[src/rtl/move_issue_v_if.sv]
// Move request / result bus between the move source (engine or UI) and move_issue_v.
//   master : the move source; drives req_valid/req_from/req_to/player, sees ready and results
//   slave  : move_issue_v; drives req_ready and the rsp_* result strobe
interface move_issue_v_if;
  logic       req_valid;
  logic       req_ready;
  logic [5:0] req_from;
  logic [5:0] req_to;
  logic       player;
  logic       rsp_valid;
  logic [1:0] rsp_status;
  logic [3:0] rsp_piece;
  logic       rsp_capture;

  modport master (
    output req_valid, req_from, req_to, player,
    input  req_ready, rsp_valid, rsp_status, rsp_piece, rsp_capture
  );

  modport slave (
    input  req_valid, req_from, req_to, player,
    output req_ready, rsp_valid, rsp_status, rsp_piece, rsp_capture
  );
endinterface

[src/rtl/move_issue_v.sv]
// move_issue_v: resolves a from/to move request into a board-updater transaction.
//
// Scans all 16 pieces of the side to move (index 15 down to 0) to find the live piece on the
// from-square, checks the to-square for an own piece (blocked) and, optionally, for a live
// opponent piece (capture). Legal moves strobe upd_en and wait for upd_done, giving up after
// TIMEOUT cycles. Every request ends with a one-cycle rsp_valid strobe.
//
// Ports:
//   clk, RST            clock, synchronous active-low reset
//   bus (slave)         req_valid/req_ready/req_from/req_to/player, rsp_valid/status/piece/capture
//   location_vectors_*  piece k square at bits [6k+5:6k]; alive_vectors_* bit k = piece k alive
//   upd_en/upd_piece_number/upd_move/upd_player  updater handshake, upd_done completion pulse
//   busy                high whenever not idle
//
// Build option: define MOVE_ISSUE_CAPTURE_EN to compare opponent pieces and report rsp_capture;
// otherwise rsp_capture is constant 0.
module move_issue_v #(
  parameter int unsigned TIMEOUT = 15
) (
  input  logic          clk,
  input  logic          RST,
  move_issue_v_if.slave bus,
  input  logic [95:0]   location_vectors_w,
  input  logic [95:0]   location_vectors_b,
  input  logic [15:0]   alive_vectors_w,
  input  logic [15:0]   alive_vectors_b,
  output logic          upd_en,
  output logic [3:0]    upd_piece_number,
  output logic [5:0]    upd_move,
  output logic          upd_player,
  input  logic          upd_done,
  output logic          busy
);

  typedef enum logic [2:0] {StIdle, StScan, StIssue, StWait, StResp} state_e;

  localparam logic [1:0] StatusOk      = 2'b00;
  localparam logic [1:0] StatusNoPiece = 2'b01;
  localparam logic [1:0] StatusBlocked = 2'b10;
  localparam logic [1:0] StatusTimeout = 2'b11;
  localparam logic [7:0] WaitLast      = 8'(TIMEOUT - 1);

  state_e     state_q;
  logic [5:0] from_q, to_q;
  logic       player_q;
  logic [3:0] scan_k_q;
  logic       found_q, blocked_q, capture_q;
  logic [3:0] piece_q;
  logic [7:0] wait_cnt_q;

  logic       req_ready_q, busy_q;
  logic       upd_en_q, upd_player_q;
  logic [3:0] upd_piece_q;
  logic [5:0] upd_move_q;
  logic       rsp_valid_q, rsp_capture_q;
  logic [1:0] rsp_status_q;
  logic [3:0] rsp_piece_q;

  // Per-piece view of the packed board vectors.
  logic [5:0] loc_w [16];
  logic [5:0] loc_b [16];

  always_comb begin
    for (int k = 0; k < 16; k++) begin
      loc_w[k] = location_vectors_w[6*k +: 6];
      loc_b[k] = location_vectors_b[6*k +: 6];
    end
  end

  logic [5:0] own_loc;
  logic       own_alive, hit_from, hit_to, cap_hit;
  logic       found_nx, blocked_nx, capture_nx;
  logic [3:0] piece_nx;

  always_comb begin
    own_loc   = player_q ? loc_w[scan_k_q] : loc_b[scan_k_q];
    own_alive = player_q ? alive_vectors_w[scan_k_q] : alive_vectors_b[scan_k_q];
    hit_from  = own_alive && (own_loc == from_q);
    hit_to    = own_alive && (own_loc == to_q);
  end

`ifdef MOVE_ISSUE_CAPTURE_EN
  logic [5:0] opp_loc;
  logic       opp_alive;

  always_comb begin
    opp_loc   = player_q ? loc_b[scan_k_q] : loc_w[scan_k_q];
    opp_alive = player_q ? alive_vectors_b[scan_k_q] : alive_vectors_w[scan_k_q];
    cap_hit   = opp_alive && (opp_loc == to_q);
  end
`else
  always_comb cap_hit = 1'b0;
`endif

  // Flags including the piece under test this cycle; used for the final decision at k = 0.
  always_comb begin
    found_nx   = found_q | hit_from;
    blocked_nx = blocked_q | hit_to;
    capture_nx = capture_q | cap_hit;
    // First match wins, and the scan runs from 15 downward.
    piece_nx   = (hit_from && !found_q) ? scan_k_q : piece_q;
  end

  always_ff @(posedge clk) begin
    if (!RST) begin
      state_q       <= StIdle;
      from_q        <= '0;
      to_q          <= '0;
      player_q      <= 1'b1;
      scan_k_q      <= '0;
      found_q       <= 1'b0;
      blocked_q     <= 1'b0;
      capture_q     <= 1'b0;
      piece_q       <= '0;
      wait_cnt_q    <= '0;
      req_ready_q   <= 1'b1;
      busy_q        <= 1'b0;
      upd_en_q      <= 1'b0;
      upd_piece_q   <= '0;
      upd_move_q    <= '0;
      upd_player_q  <= 1'b1;
      rsp_valid_q   <= 1'b0;
      rsp_status_q  <= StatusOk;
      rsp_piece_q   <= '0;
      rsp_capture_q <= 1'b0;
    end else begin
      // Both strobes last exactly one cycle.
      upd_en_q    <= 1'b0;
      rsp_valid_q <= 1'b0;
      unique case (state_q)
        StIdle: begin
          if (bus.req_valid) begin
            from_q      <= bus.req_from;
            to_q        <= bus.req_to;
            player_q    <= bus.player;
            found_q     <= 1'b0;
            blocked_q   <= 1'b0;
            capture_q   <= 1'b0;
            piece_q     <= '0;
            scan_k_q    <= 4'd15;
            req_ready_q <= 1'b0;
            busy_q      <= 1'b1;
            state_q     <= StScan;
          end
        end
        StScan: begin
          found_q   <= found_nx;
          blocked_q <= blocked_nx;
          capture_q <= capture_nx;
          piece_q   <= piece_nx;
          scan_k_q  <= scan_k_q - 4'd1;
          if (scan_k_q == 4'd0) begin
            if (!found_nx) begin
              rsp_valid_q   <= 1'b1;
              rsp_status_q  <= StatusNoPiece;
              rsp_piece_q   <= '0;
              rsp_capture_q <= capture_nx;
              state_q       <= StResp;
            end else if (blocked_nx) begin
              rsp_valid_q   <= 1'b1;
              rsp_status_q  <= StatusBlocked;
              rsp_piece_q   <= piece_nx;
              rsp_capture_q <= capture_nx;
              state_q       <= StResp;
            end else begin
              upd_en_q     <= 1'b1;
              upd_piece_q  <= piece_nx;
              upd_move_q   <= to_q;
              upd_player_q <= player_q;
              state_q      <= StIssue;
            end
          end
        end
        StIssue: begin
          wait_cnt_q <= '0;
          state_q    <= StWait;
        end
        StWait: begin
          // upd_done beats the timeout when both land in the same cycle.
          if (upd_done || (wait_cnt_q == WaitLast)) begin
            rsp_valid_q   <= 1'b1;
            rsp_status_q  <= upd_done ? StatusOk : StatusTimeout;
            rsp_piece_q   <= piece_q;
            rsp_capture_q <= capture_q;
            state_q       <= StResp;
          end else begin
            wait_cnt_q <= wait_cnt_q + 8'd1;
          end
        end
        StResp: begin
          req_ready_q <= 1'b1;
          busy_q      <= 1'b0;
          state_q     <= StIdle;
        end
        default: begin
          req_ready_q <= 1'b1;
          busy_q      <= 1'b0;
          state_q     <= StIdle;
        end
      endcase
    end
  end

  assign bus.req_ready    = req_ready_q;
  assign bus.rsp_valid    = rsp_valid_q;
  assign bus.rsp_status   = rsp_status_q;
  assign bus.rsp_piece    = rsp_piece_q;
  assign bus.rsp_capture  = rsp_capture_q;
  assign upd_en           = upd_en_q;
  assign upd_piece_number = upd_piece_q;
  assign upd_move         = upd_move_q;
  assign upd_player       = upd_player_q;
  assign busy             = busy_q;

endmodule

[src/flat_wrapper.sv]
// flat-port wrapper written by rule: the top's interface ports become plain ports
module move_issue_v_flat 
#(
  parameter int unsigned TIMEOUT = 15
)
  (clk, RST, location_vectors_w, location_vectors_b, alive_vectors_w, alive_vectors_b, upd_en, upd_piece_number, upd_move, upd_player, upd_done, busy, bus_req_valid, bus_req_from, bus_req_to, bus_player, bus_req_ready, bus_rsp_valid, bus_rsp_status, bus_rsp_piece, bus_rsp_capture);
  move_issue_v_if bus_i ();
  input  logic clk;
  input  logic RST;
  input  logic [95:0] location_vectors_w;
  input  logic [95:0] location_vectors_b;
  input  logic [15:0] alive_vectors_w;
  input  logic [15:0] alive_vectors_b;
  output logic upd_en;
  output logic [3:0] upd_piece_number;
  output logic [5:0] upd_move;
  output logic upd_player;
  input  logic upd_done;
  output logic busy;
  input wire logic [$bits(bus_i.req_valid)-1:0] bus_req_valid;
  input wire logic [$bits(bus_i.req_from)-1:0] bus_req_from;
  input wire logic [$bits(bus_i.req_to)-1:0] bus_req_to;
  input wire logic [$bits(bus_i.player)-1:0] bus_player;
  output wire logic [$bits(bus_i.req_ready)-1:0] bus_req_ready;
  output wire logic [$bits(bus_i.rsp_valid)-1:0] bus_rsp_valid;
  output wire logic [$bits(bus_i.rsp_status)-1:0] bus_rsp_status;
  output wire logic [$bits(bus_i.rsp_piece)-1:0] bus_rsp_piece;
  output wire logic [$bits(bus_i.rsp_capture)-1:0] bus_rsp_capture;
  assign bus_i.req_valid = bus_req_valid;
  assign bus_i.req_from = bus_req_from;
  assign bus_i.req_to = bus_req_to;
  assign bus_i.player = bus_player;
  assign bus_req_ready = bus_i.req_ready;
  assign bus_rsp_valid = bus_i.rsp_valid;
  assign bus_rsp_status = bus_i.rsp_status;
  assign bus_rsp_piece = bus_i.rsp_piece;
  assign bus_rsp_capture = bus_i.rsp_capture;
  move_issue_v #(.TIMEOUT(TIMEOUT)) u_core (.clk(clk), .RST(RST), .bus(bus_i), .location_vectors_w(location_vectors_w), .location_vectors_b(location_vectors_b), .alive_vectors_w(alive_vectors_w), .alive_vectors_b(alive_vectors_b), .upd_en(upd_en), .upd_piece_number(upd_piece_number), .upd_move(upd_move), .upd_player(upd_player), .upd_done(upd_done), .busy(busy));
endmodule
[config.mk]
export PLATFORM = ihp-sg13g2
export DESIGN_NAME = move_issue_v_flat
export DESIGN_NICKNAME = d
export VERILOG_FILES = /design/src/rtl/move_issue_v_if.sv /design/src/rtl/move_issue_v.sv /design/src/flat_wrapper.sv
export SDC_FILE = /design/constraint.sdc
export NUM_CORES = 1
export LEC_CHECK = 0
export ABC_AREA = 0
export BUFFER_PORTS_ARGS = -buffer_cell sg13g2_buf_2
export CAP_MARGIN = 20
export CORE_MARGIN = 20
export CORE_UTILIZATION = 50
export DETAILED_ROUTE_END_ITERATION = 12
export PLACE_DENSITY = 0.83
export SYNTH_ARGS = -nofsm -noshare
export SYNTH_HDL_FRONTEND = slang
export SYNTH_SLANG_ARGS = --single-unit
[constraint.sdc]
create_clock -name clk -period 2.3 [get_ports clk]
set_clock_uncertainty 0.1 [all_clocks]
set_input_delay 0.115 -clock clk [delete_from_list [all_inputs] [get_ports clk]]
set_output_delay 0.115 -clock clk [all_outputs]
set_load 0.03 [all_outputs]
# ---- Word level (Yosys, flattened, before mapping)
# Index checks and enable logic that the tools add are counted.
dict set report totals {
  register_bits 56
  out_inout_bits 22
}
dict set report classes {
  n_addsub 2
  order_cmp 2
  n_eq_ne 11
  muxes 53
  bitwise 5
  n_reduce_logical 19
}
# op n
set op_table {}
lappend op_table {{6-bit binary-select mux with 4-bit select} 2}
lappend op_table {{6-bit 2-to-1 mux} 5}
lappend op_table {{4-bit 2-to-1 mux} 7}
lappend op_table {{4-bit one-hot mux with 2 select lines} 3}
lappend op_table {{8-bit one-hot mux with 2 select lines} 1}
lappend op_table {{3-bit 2-to-1 mux} 5}
lappend op_table {{1-bit 2-to-1 mux} 14}
lappend op_table {{6-bit equality test} 2}
lappend op_table {{1-bit one-hot mux with 2 select lines} 6}
lappend op_table {{3-bit one-hot mux with 4 select lines} 1}
lappend op_table {{4-bit AND reduction} 3}
lappend op_table {{2-bit 2-to-1 mux} 5}
lappend op_table {{8-bit by 1-bit adder with 8-bit output (second input constant)} 1}
lappend op_table {{1-bit binary-select mux with 4-bit select} 2}
lappend op_table {{8-bit by 4-bit equality test with 1-bit output (second input constant)} 1}
lappend op_table {{8-bit 2-to-1 mux} 1}
lappend op_table {{2-bit AND reduction} 4}
lappend op_table {{3-bit by 2-bit equality test with 1-bit output (second input constant)} 2}
lappend op_table {{2-bit nonzero test} 3}
lappend op_table {{5-bit >= comparator (second input constant)} 1}
lappend op_table {{4-bit by 5-bit less-than comparator with 1-bit output (second input constant)} 1}
lappend op_table {{4-bit inverter with 5-bit output} 1}
lappend op_table {{4-bit logical NOT} 1}
lappend op_table {{2-bit by 1-bit != test with 1-bit output (second input constant)} 2}
lappend op_table {{13 further kinds} 18}

# ---- Longest topological paths before layout
# Gate-level depths: netlist of run 1.
dict set report logic_depth {
  depth_word 13
  ltp_mapped 14
  ltp_nobuf 10
}

# ---- Worst setup path before layout of run 1
# OpenSTA, ideal clock, no wires.
dict set report synth_timing {
  kind {reg-to-reg}
  from {register u_core.scan_k_q[2]}
  to {register u_core.upd_player_q, in the netlist u_core.upd_player}
  setup_time_ns 0.131
  t_arrival_ns 1.881
  required_time_ns 2.069
  slack_ns 0.188
  path_stages_with_launch 14
  period_less_slack_ns 2.112
  cell_sequence {dfrbpq_1 buf_16 buf_16 mux4_1 nor2_1 nor3_1 nor4_1 xnor2_1 nor4_2 a21oi_2 nor4_2 buf_8 nand2b_1 nand3_1}
}
dict set report synth_via {
  elab_chain_len 10
}
# element line
set synth_rtl {}
lappend synth_rtl {{from (decl)} move_issue_v.sv:46} ;# logic [3:0] scan_k_q;
lappend synth_rtl {{from (signal assigned)} move_issue_v.sv:151} ;# scan_k_q <= scan_k_q - 4'd1;
lappend synth_rtl {{4-bit inverter with 5-bit output (implied by the code)} move_issue_v.sv:76} ;# own_loc = player_q ? loc_w[scan_k_q] : loc_b[scan_k_q];
lappend synth_rtl {{6-bit binary-select mux with 4-bit select} move_issue_v.sv:76}
lappend synth_rtl {{6-bit 2-to-1 mux (implied by the code) (2 in a row)} move_issue_v.sv:76}
lappend synth_rtl {{6-bit 2-to-1 mux} move_issue_v.sv:76}
lappend synth_rtl {{6-bit equality test} move_issue_v.sv:79} ;# hit_to = own_alive && (own_loc == to_q);
lappend synth_rtl {{1-bit logical AND} move_issue_v.sv:79}
lappend synth_rtl {{1-bit bitwise OR} move_issue_v.sv:98} ;# blocked_nx = blocked_q | hit_to;
lappend synth_rtl {{1-bit inverter (no source line)} -}
lappend synth_rtl {{4-bit AND reduction (no source line) *} -}
lappend synth_rtl {{to (signal assigned)} move_issue_v.sv:169} ;# upd_player_q <= player_q;
lappend synth_rtl {{to (decl)} move_issue_v.sv:52} ;# logic upd_en_q, upd_player_q;
# Mark *: on every way between the ends. The rest lies on a longest branch, timed or not. The select of a mux whose other input is x is not followed.
# A chain may end at the register's enable or synchronous reset.

# ---- Final worst setup path of run 1
dict set report layout_timing {
  from {register u_core.scan_k_q[2]}
  to {register u_core.upd_move_q[3], in the netlist u_core.upd_move[3]}
}
dict set report layout_via {
  elab_chain_len 10
}
# element line
set layout_rtl {}
lappend layout_rtl {{4-bit inverter with 5-bit output (implied by the code)} move_issue_v.sv:76}
lappend layout_rtl {{6-bit binary-select mux with 4-bit select} move_issue_v.sv:76}
lappend layout_rtl {{6-bit 2-to-1 mux (implied by the code) (2 in a row)} move_issue_v.sv:76}
lappend layout_rtl {{6-bit 2-to-1 mux} move_issue_v.sv:76}
lappend layout_rtl {{6-bit equality test} move_issue_v.sv:79}
lappend layout_rtl {{1-bit logical AND} move_issue_v.sv:79}
lappend layout_rtl {{1-bit bitwise OR} move_issue_v.sv:98}
lappend layout_rtl {{1-bit inverter (no source line)} -}
lappend layout_rtl {{4-bit AND reduction (no source line) *} -}
lappend layout_rtl {{to (signal assigned)} move_issue_v.sv:168} ;# upd_move_q <= to_q;
lappend layout_rtl {{to (decl)} move_issue_v.sv:54} ;# logic [5:0] upd_move_q;
# Marked as above.

==> flow_summary.json, run 1 <==
{
  "syn_area_per_cell_sq_um": 16.0,
  "dp_slack_ps": -89.5,
  "drv_fanout": 0,
  "routed_via_density": 6.12,
  "die-area_sq_um": 30400,
  "worstSetupPathType": "reg2reg",
  "critPathBufInv": 5,
  "worstPathArrival_ps": 2250,
  "fin_nets": 1177,
  "cp_slowest_stage_delay_ps": 240,
  "route.detailed.drc": 0,
  "cp.required_ps": 2320,
  "grt_max_degree": 9,
  "h-tree-depth": 3,
  "hold_ws_ps": 20.4,
  "routed-via-count": 5725,
  "power.total_w": 0.00364,
  "cts_sinks": 55,
  "grt_usage": 0.124,
  "ys_warn_count": 1,
  "clk_latency_ps": 250,
  "min-delay-start": "bus_player",
  "fill_cells": 848,
  "setup_tns_ps": 0,
  "synthFlopType": "dfrbpq_1",
  "synthDominantCellAreaShare": 0.299,
  "multi_input_area_sq_um": 5560,
  "max-cap-violations": 0,
  "syn-cell-area_sq_um": 9020,
  "cts-buffers-inserted": 9,
  "grt_overflow_total": 0,
  "drt-total-wl_microns": 29300,
  "hp-class": "in2reg",
  "clk_pin_slew_ps": 50,
  "max_slew_margin": 0.891,
  "dr_wl_metal4_microns": 1800,
  "port_buffers": 261,
  "final-seq-area_sq_um": 2700,
  "die_h_microns": 174,
  "yosysMostFrequentCell": "mux2_1",
  "drt_pre_antenna_iters": 5,
  "synth_commonest_cells": "66 x mux2_1, 59 x nor2_1, 55 x dfrbpq_1",
  "fp-row-count": 34,
  "clk_path_buf_depth": 2,
  "area_growth_pct": 35.7,
  "ys_seq_area_frac": 0.299,
  "timing.final.crit_share": 0.971,
  "n_tap_cell": 0,
  "ir_worst_vdd_mv": 4.53,
  "ys_types": 37,
  "reg2reg_depth": 15,
  "core_sq_um": 17200,
  "cp-start-kind": "flop",
  "critical_path_depth": 15,
  "p_leak_nw": 392,
  "rsz0062_at_grt": "true",
  "ant_nets": 0,
  "power-per-cell-area_nw_per_um2": 297,
  "utilization": 0.711,
  "critPathMaxFanout": 8,
  "max_freq_mhz": 448,
  "root_buffer": "buf_4",
  "syn_inst": 565,
  "setup_ws_ps": 66.4,
  "worst_pin_slew_ps": 273,
  "drv_slew": 0,
  "r2r-start": "u_core.scan_k_q[2]$_SDFFE_PN0P_",
  "wl_per_cell_microns": 31.3,
  "hold_viol": 0,
  "io_pins": 263,
  "yosys.area.top_type": "dfrbpq_1",
  "cp-endpoint": "u_core.upd_move[3]$_SDFFE_PN0P_",
  "period_needed_ps": 2230,
  "antenna_found_initial": 0,
  "die_x_microns": 174,
  "critPathTopFamily": "simple AND/OR/NAND/NOR gates",
  "startpoint": "u_core.scan_k_q[2]$_SDFFE_PN0P_",
  "endpoint_kind": "flop",
  "r2r-end": "u_core.upd_move[3]$_SDFFE_PN0P_",
  "cp_cell_sequence": "buf_8 > buf_8 > mux4_1 > nor2_1 > nor3_1 > nor4_2 > buf_2 > xnor2_1 > nor4_2 > a21oi_2 > nor4_2 > buf_2 > buf_2 > nand2b_1 > a21oi_1",
  "metal2_length_microns": 15300,
  "drt_iter0_markers": 471,
  "diodes": 0,
  "tritoncts": "built",
  "metal3_length_microns": 12100,
  "synth_area_leaders": "dfrbpq_1 30%, mux2_1 13%, mux4_1 11%, nor2_1 4.7%, o21ai_1 4.2%",
  "status": "finished, final reports clean",
  "dpl.hpwl_microns": 25100,
  "synth-seq-cells": 55,
  "grt_pass1_vias": 5781,
  "start_util": 0.524,
  "routabilityCongestion": 0.686,
  "drive_gt1_frac": 0.343,
  "setup_violations": 0,
  "critPathSlowestCell": "mux4_1",
  "timing.reg2reg.setup_slack_ps": 70,
  "grt_first_pass_wirelength_microns": 42200
}
[cells in the final DEF, fill, tap and decap left out, types with 16 or more instances in the layout]
cell type and n:
tiehi 55, mux2_1 66, a22oi_1 20, dfrbpq_1 52, nand2_1 38, buf_1 56, buf_4 16, buf_2 272
nand2b_1 25, a21oi_1 38, nor2_1 59, nand3_1 26, mux4_1 26, o21ai_1 42
[flip-flops by register name, indices dropped and copies added, names as in the netlist, 2 cells and up]
name	cells
u_core.bus.rsp_piece	4
u_core.bus.rsp_status	2
u_core.from_q	6
u_core.piece_q	4
u_core.scan_k_q	4
u_core.state_q	3
u_core.to_q	6
u_core.upd_move	6
u_core.upd_piece_number	4
u_core.wait_cnt_q	8
[worst min path at each step]
stage,cells after the start,slack (ps),endpoint
6_report,3,20,u_core.player_q$_SDFFE_PN1P_
2_1_floorplan,2,120,u_core.from_q[0]$_SDFFE_PN0P_
3_3_place_gp,2,180,u_core.bus.rsp_piece[2]$_SDFFE_PN0P_
3_5_place_dp,2,190,u_core.bus.rsp_piece[2]$_SDFFE_PN0P_
5_1_grt,3,10,u_core.bus.rsp_status[0]$_SDFFE_PN0P_
4_1_cts,3,10,u_core.bus.rsp_status[0]$_SDFFE_PN0P_
[report_power, final]
group,internal [W],total (W),switching (W)
sequential,0.00139,0.00144,0.0000548
combinational,0.000994,0.00185,0.000859
clock,0.000146,0.000346,0.000200
total,0.00253,0.00364,0.00111
[per-layer routing]
layer   GRT usage  share of wire
Metal4    0.00383          0.062
Metal3      0.182           0.41
Metal5          0        0.00072
Metal2      0.326           0.52
[final cells by class]
class / instances / share of cell area
multi-input combinational: 447 / 0.454
timing repair buffer: 356 / 0.276
sequential: 55 / 0.221
tie: 56 / 0.0332
clock buffer: 9 / 0.0107
inverter: 11 / 0.00489
clock inverter: 1 / 0.000445
[worst register-to-register path, stage by stage (launching register included)]
cell,delay (ps)
dfrbpq_2,220
buf_8,100
buf_8,100
mux4_1,240
nor2_1,70
nor3_1,70
nor4_2,140
buf_2,110
xnor2_1,100
nor4_2,180
a21oi_2,120
nor4_2,160
buf_2,130
buf_2,130
nand2b_1,90
a21oi_1,60
[repair_timing]
item | 4_1_cts | 5_1_grt
pin swaps | 3 | 12
hold buffers | 12 | 0
gates resized for setup | 6 | 20
setup endpoints to repair | 19 | 24
hold endpoints to repair | 12 | 0
setup buffers | 1 | 9
[cell families (layout without fill, tap and decap cells)]
| family | after synthesis | count (layout) | share of synthesized area |
|---|---|---|---|
| and+or+nand+nor | 232 | 232 | 0.228 |
| AOI/OAI and AO/OA | 107 | 107 | 0.115 |
| muxes | 92 | 92 | 0.242 |
| buffers and inverters | 61 | 377 | 0.0883 |
| DFF | 55 | 55 | 0.299 |
| xor gates and xnor gates | 16 | 16 | 0.0257 |
| other | 2 | 56 | 0.00161 |
[stage by stage]
| step | instances | cell area [sq um] |
|---|---|---|
| 2_1_floorplan | 619 | 9420 |
| 3_3_place_gp | 903 | 11700 |
| 3_5_place_dp | 903 | 11700 |
| 4_1_cts | 926 | 12100 |
| 5_1_grt | 935 | 12200 |
| 6_report | 935 | 12200 |
No activity file was read; power rests on OpenSTA's default activity.
==> run 2: changes to the inputs <==
Settings changed: CORE_UTILIZATION 50 to 35, PLACE_DENSITY 0.83 to default, REMOVE_ABC_BUFFERS from default to 1.
==> flow_summary.json, run 2 (synthesis gave the netlist of run 1 again) <==
{
  "worstPathArrival_ps": 2110,
  "cp_slowest_stage_delay_ps": 200,
  "combPwrFrac": 0.482,
  "drv_fanout": 0,
  "tritoncts": "built",
  "hp-class": "in2reg",
  "clk_latency_ps": 180,
  "core_sq_um": 24800,
  "worstSetupPathType": "reg2reg",
  "dpl.hpwl_microns": 23300,
  "crit_top_cell": "buf_8",
  "fp-row-count": 41,
  "grt_pass1_vias": 5505,
  "power.switching_w": 0.00110,
  "hold_ws_ps": 14.9,
  "status": "finished, final reports clean",
  "port_buffers": 261,
  "hold_viol": 0,
  "timing.final.crit_share": 0.939,
  "routed-via-count": 5059,
  "clk_path_buf_depth": 2,
  "cts_sinks": 55,
  "antenna_found_initial": 0,
  "power-per-cell-area_nw_per_um2": 310,
  "drt-total-wl_microns": 26600,
  "drt_pre_antenna_iters": 4,
  "final_common_cell": "buf_2",
  "drive_gt1_frac": 0.354,
  "wl_per_cell_microns": 28.7,
  "worst_pin_slew_ps": 348,
  "instances_no_fill": 926,
  "sw_frac_of_total": 0.292,
  "n_tap_cell": 0,
  "start_util": 0.363,
  "max_freq_mhz": 463,
  "dp_slack_ps": 53.2,
  "max_slew_margin": 0.861,
  "cp.required_ps": 2250,
  "ir_worst_vdd_mv": 5.26,
  "drt_iter0_markers": 150,
  "clk_pin_slew_ps": 30,
  "critPathMaxFanout": 8,
  "p_leak_nw": 854,
  "grt_usage": 0.0880,
  "largest_register": "u_core.wait_cnt_q",
  "diodes": 0,
  "routabilityCongestion": 0.636,
  "root_buffer": "buf_8",
  "setup_violations": 0,
  "pwr-share-seq": 0.381,
  "die-area_sq_um": 40200,
  "critPathSlowestCell": "dfrbpq_2",
  "route.detailed.drc": 0,
  "h-tree-depth": 3,
  "endpoint_kind": "flop",
  "largest_reg_flops": 8,
  "area_growth_pct": 35.5,
  "max-cap-violations": 0,
  "ant_nets": 0,
  "cp-start-kind": "flop",
  "critPathTopFamily": "simple AND/OR/NAND/NOR gates",
  "fin_nets": 1168,
  "rsz0062_at_grt": "false",
  "drv_slew": 0,
  "die_x_microns": 201,
  "grt_overflow_total": 0,
  "clkPwrFrac": 0.137,
  "final_cell_mix": "275 x buf_2, 66 x mux2_1, 59 x nor2_1, 55 x tiehi, 53 x dfrbpq_1",
  "cts-buffers-inserted": 9,
  "routed_via_density": 5.46,
  "critPathBufInv": 5,
  "placedCellCount": 913,
  "cp_cell_sequence": "buf_8 > buf_8 > buf_4 > mux2_1 > nor2_1 > nor3_1 > or4_1 > xor2_1 > nor4_2 > a21oi_2 > nor4_2 > buf_8 > buf_8 > nand2b_1 > nand3_1",
  "cellInternalPower_w": 0.00268,
  "io_pins": 263,
  "setup_ws_ps": 140,
  "period_needed_ps": 2160,
  "die_h_microns": 201,
  "grt_max_degree": 9,
  "grt_first_pass_wirelength_microns": 39100
}
## run 2: cell types whose count changed in the layout (fill, tap and decap cells not counted), sizes merged
cell / change
dlygate4sd3: -12
buf: +3
## run 2: per-layer routing
metal	part of all wire	wire (microns)	up-vias	track usage
Metal1	-	-	2761	-
Metal2	0.54	14400	2242	0.219
Metal3	0.44	11800	54	0.141
Metal4	0.015	396	2	0
Metal5	0.000075	2	-	0
## run 2: power groups by stage
stage / Clock (W) / Sequential [W] / Combinational, W
global placement: 0 / 0.00145 / 0.00174
CTS: 0.000532 / 0.00144 / 0.00176
finish: 0.000519 / 0.00144 / 0.00182
floorplan: 0 / 0.00159 / 0.00117
global route: 0.000571 / 0.00145 / 0.00197
detailed placement: 0 / 0.00145 / 0.00175
## run 2: repair_timing
item / 4_1_cts / 5_1_grt
setup endpoints to repair: 0 / 23
hold buffers: 0 / 0
gates resized for setup: 0 / 22
setup buffers: 0 / 3
hold endpoints to repair: 0 / 0
## run 2: worst min-delay path, stage by stage
cell and delay (ps):
buf_2 60, nand3_1 30, a21oi_1 50
## run 2: worst paths after layout
check / from / end / slack [ps] / cells after the start
setup / recovery: u_core.scan_k_q[2]$_SDFFE_PN0P_ / u_core.upd_player$_SDFFE_PN1P_ / 140 / 15
hold / removal: bus_req_from[2] / u_core.from_q[2]$_SDFFE_PN0P_ / 10 / 3
setup reg to reg: u_core.scan_k_q[2]$_SDFFE_PN0P_ / u_core.upd_player$_SDFFE_PN1P_ / 140 / 15
hold reg to reg: u_core.bus.rsp_piece[3]$_SDFFE_PN0P_ / u_core.bus.rsp_piece[3]$_SDFFE_PN0P_ / 190 / 2
## run 2: layout make-up
type / instances / area, sq um
clock inverter: 1 / 5.44
clock buffer: 9 / 212
tie: 56 / 406
sequential: 55 / 2700
fill: 1526 / 12600
multi-input combinational: 447 / 5580
timing repair buffer: 347 / 3270
inverter: 11 / 59.9
## run 2: stage by stage
stage	area [sq um]	power [W]	setup TNS, ps	utilization
2_1_floorplan	8680	0.00276	-41800	-
3_3_place_gp	11900	0.00320	0	0.478
3_5_place_dp	11900	0.00321	0	0.478
4_1_cts	12100	0.00373	0	0.486
5_1_grt	12200	0.00399	0	0.492
6_report	12200	0.00379	0	0.492
==> run 3: changes to the inputs <==
==> constraint.sdc (replaced) <==
create_clock -name clk -period 2.3 [get_ports clk]
set_clock_uncertainty 0.1 [all_clocks]
set_input_delay 0.23 -clock clk [delete_from_list [all_inputs] [get_ports clk]]
set_output_delay 0.23 -clock clk [all_outputs]
set_load 0.03 [all_outputs]
==> flow_summary.json, run 3 (synthesis gave the netlist of run 1 again) <==
{
  "h-tree-depth": 3,
  "critPathSlowestCell": "or4_1",
  "hold_viol": 0,
  "area_growth_pct": 36.0,
  "io_pins": 263,
  "drive_gt1_frac": 0.353,
  "wl_per_cell_microns": 28.7,
  "routed_via_density": 5.45,
  "endpoint_kind": "flop",
  "worst_pin_slew_ps": 374,
  "drv_slew": 0,
  "ir_worst_vdd_mv": 5.39,
  "clk_latency_ps": 180,
  "cts_sinks": 55,
  "fill_cells": 1513,
  "cp-start-kind": "flop",
  "final_common_cell": "buf_2",
  "p_leak_nw": 854,
  "r2r-end": "u_core.bus.rsp_piece[2]$_SDFFE_PN0P_",
  "timing.reg2reg.setup_slack_ps": 110,
  "largest_reg_flops": 8,
  "drv_fanout": 0,
  "max-cap-violations": 0,
  "port_buffers": 261,
  "whs_path_depth": 3,
  "die_h_microns": 201,
  "ant_nets": 0,
  "largest_register": "u_core.wait_cnt_q",
  "final_cell_mix": "277 x buf_2, 66 x mux2_1, 58 x nor2_1, 56 x buf_1, 55 x tiehi",
  "max_freq_mhz": 456,
  "status": "finished, final reports clean",
  "cts-buffers-inserted": 9,
  "routed-via-count": 5084,
  "timing.final.crit_share": 0.953,
  "dpl.hpwl_microns": 23300,
  "core_sq_um": 24800,
  "routabilityCongestion": 0.630,
  "fin_nets": 1174,
  "n_tap_cell": 0,
  "grt_first_pass_wirelength_microns": 39000,
  "root_buffer": "buf_8",
  "period_needed_ps": 2190,
  "setup_violations": 0,
  "hp-class": "in2reg",
  "crit_top_cell": "buf_8",
  "diodes": 0,
  "worstPathArrival_ps": 2140,
  "max_slew_margin": 0.851,
  "grt_pass1_vias": 5441,
  "setup_tns_ps": 0,
  "power-per-cell-area_nw_per_um2": 311,
  "fp-row-count": 41,
  "cp.required_ps": 2250,
  "drt_pre_antenna_iters": 4,
  "setup_ws_ps": 108,
  "holdBufCountCts": 0,
  "clk_pin_slew_ps": 30,
  "critPathMaxFanout": 8,
  "cp_slowest_stage_delay_ps": 220,
  "min-delay-start": "bus_req_from[2]",
  "start_util": 0.363,
  "dp_slack_ps": -0.132,
  "drt_iter0_markers": 206,
  "grt_usage": 0.0878,
  "clk_path_buf_depth": 2,
  "r2r-start": "u_core.scan_k_q[2]$_SDFFE_PN0P_",
  "die_x_microns": 201,
  "reg2reg_depth": 16,
  "holdPathEnd": "u_core.from_q[2]$_SDFFE_PN0P_",
  "worstSetupPathType": "reg2reg",
  "antenna_found_initial": 0,
  "route.detailed.drc": 0,
  "grt_max_degree": 9,
  "tritoncts": "built",
  "drt-total-wl_microns": 26800,
  "grt_overflow_total": 0,
  "cp_cell_sequence": "buf_8 > buf_16 > buf_4 > mux2_1 > nor2_2 > nor3_1 > or4_1 > xor2_1 > nor4_2 > a21oi_2 > buf_2 > o21ai_1 > buf_8 > buf_8 > nand2_1 > a21oi_1",
  "die-area_sq_um": 40200
}
[run 3: through the flow]
step	power [W]	hold WS, ps	area [sq um]	std cells	util
floorplan	0.00276	188	8680	569	-
global placement	0.00318	180	11800	911	0.477
detailed placement	0.00320	185	11800	911	0.477
CTS	0.00373	118	12100	924	0.486
global route	0.00400	128	12300	932	0.494
finish	0.00382	129	12300	932	0.494
[run 3: power by group]
group | switching [W] | internal (W) | total [W]
combinational | 0.000834 | 0.00102 | 0.00185
clock | 0.000227 | 0.000289 | 0.000517
sequential | 0.0000525 | 0.00139 | 0.00145
total | 0.00111 | 0.00270 | 0.00382
[run 3: final cells by class]
type	count	area, sq um	share of cell area
Sequential cell	55	2700	0.220
Clock inverter	1	5.44	0.000444
Inverter	11	59.9	0.00488
Multi-Input combinational cell	447	5550	0.452
Clock buffer	9	212	0.0173
Tie cell	56	406	0.0331
Timing Repair Buffer	353	3340	0.272
[run 3: repair_timing]
item | 4_1_cts | 5_1_grt
setup buffers | 3 | 8
endpoints found under the hold margin | 0 | 0
gates resized for setup | 0 | 28
endpoints found under the setup margin | 4 | 26
pin swaps | 0 | 18
cloned | 0 | 0
[run 3: layer usage]
layer | up-vias | global-route usage | wire, microns
Metal1 | 2778 | - | -
Metal2 | 2248 | 0.221 | 14700
Metal3 | 58 | 0.139 | 11800
Metal4 | 0 | 0 | 315
Metal5 | - | 0 | 0
[run 3: worst max-delay path by stage]
stage / cells past startpoint / end / startpoint / slack (ps)
global placement: 13 / u_core.piece_q[2]$_SDFFE_PN0P_ / u_core.scan_k_q[1]$_SDFFE_PN0P_ / 50
global route: 15 / u_core.piece_q[0]$_SDFFE_PN0P_ / u_core.scan_k_q[1]$_SDFFE_PN0P_ / -10
finish: 16 / u_core.bus.rsp_piece[2]$_SDFFE_PN0P_ / u_core.scan_k_q[2]$_SDFFE_PN0P_ / 110
detailed placement: 13 / u_core.piece_q[0]$_SDFFE_PN0P_ / u_core.scan_k_q[1]$_SDFFE_PN0P_ / -0.1
floorplan: 10 / u_core.upd_move[0]$_SDFFE_PN0P_ / u_core.scan_k_q[2]$_SDFFE_PN0P_ / -1820
CTS: 13 / u_core.upd_player$_SDFFE_PN1P_ / u_core.scan_k_q[1]$_SDFFE_PN0P_ / 20
[run 3: critical path: cells and delay by family (launching register included)]
| kind | cells | cell delay [ps] |
|---|---|---|
| AO/OA/AOI/OAI | 3 | 290 |
| XOR/XNOR | 1 | 140 |
| buffers and inverters | 6 | 570 |
| flip-flops | 1 | 190 |
| multiplexers | 1 | 200 |
| AND/OR/NAND/NOR | 5 | 570 |
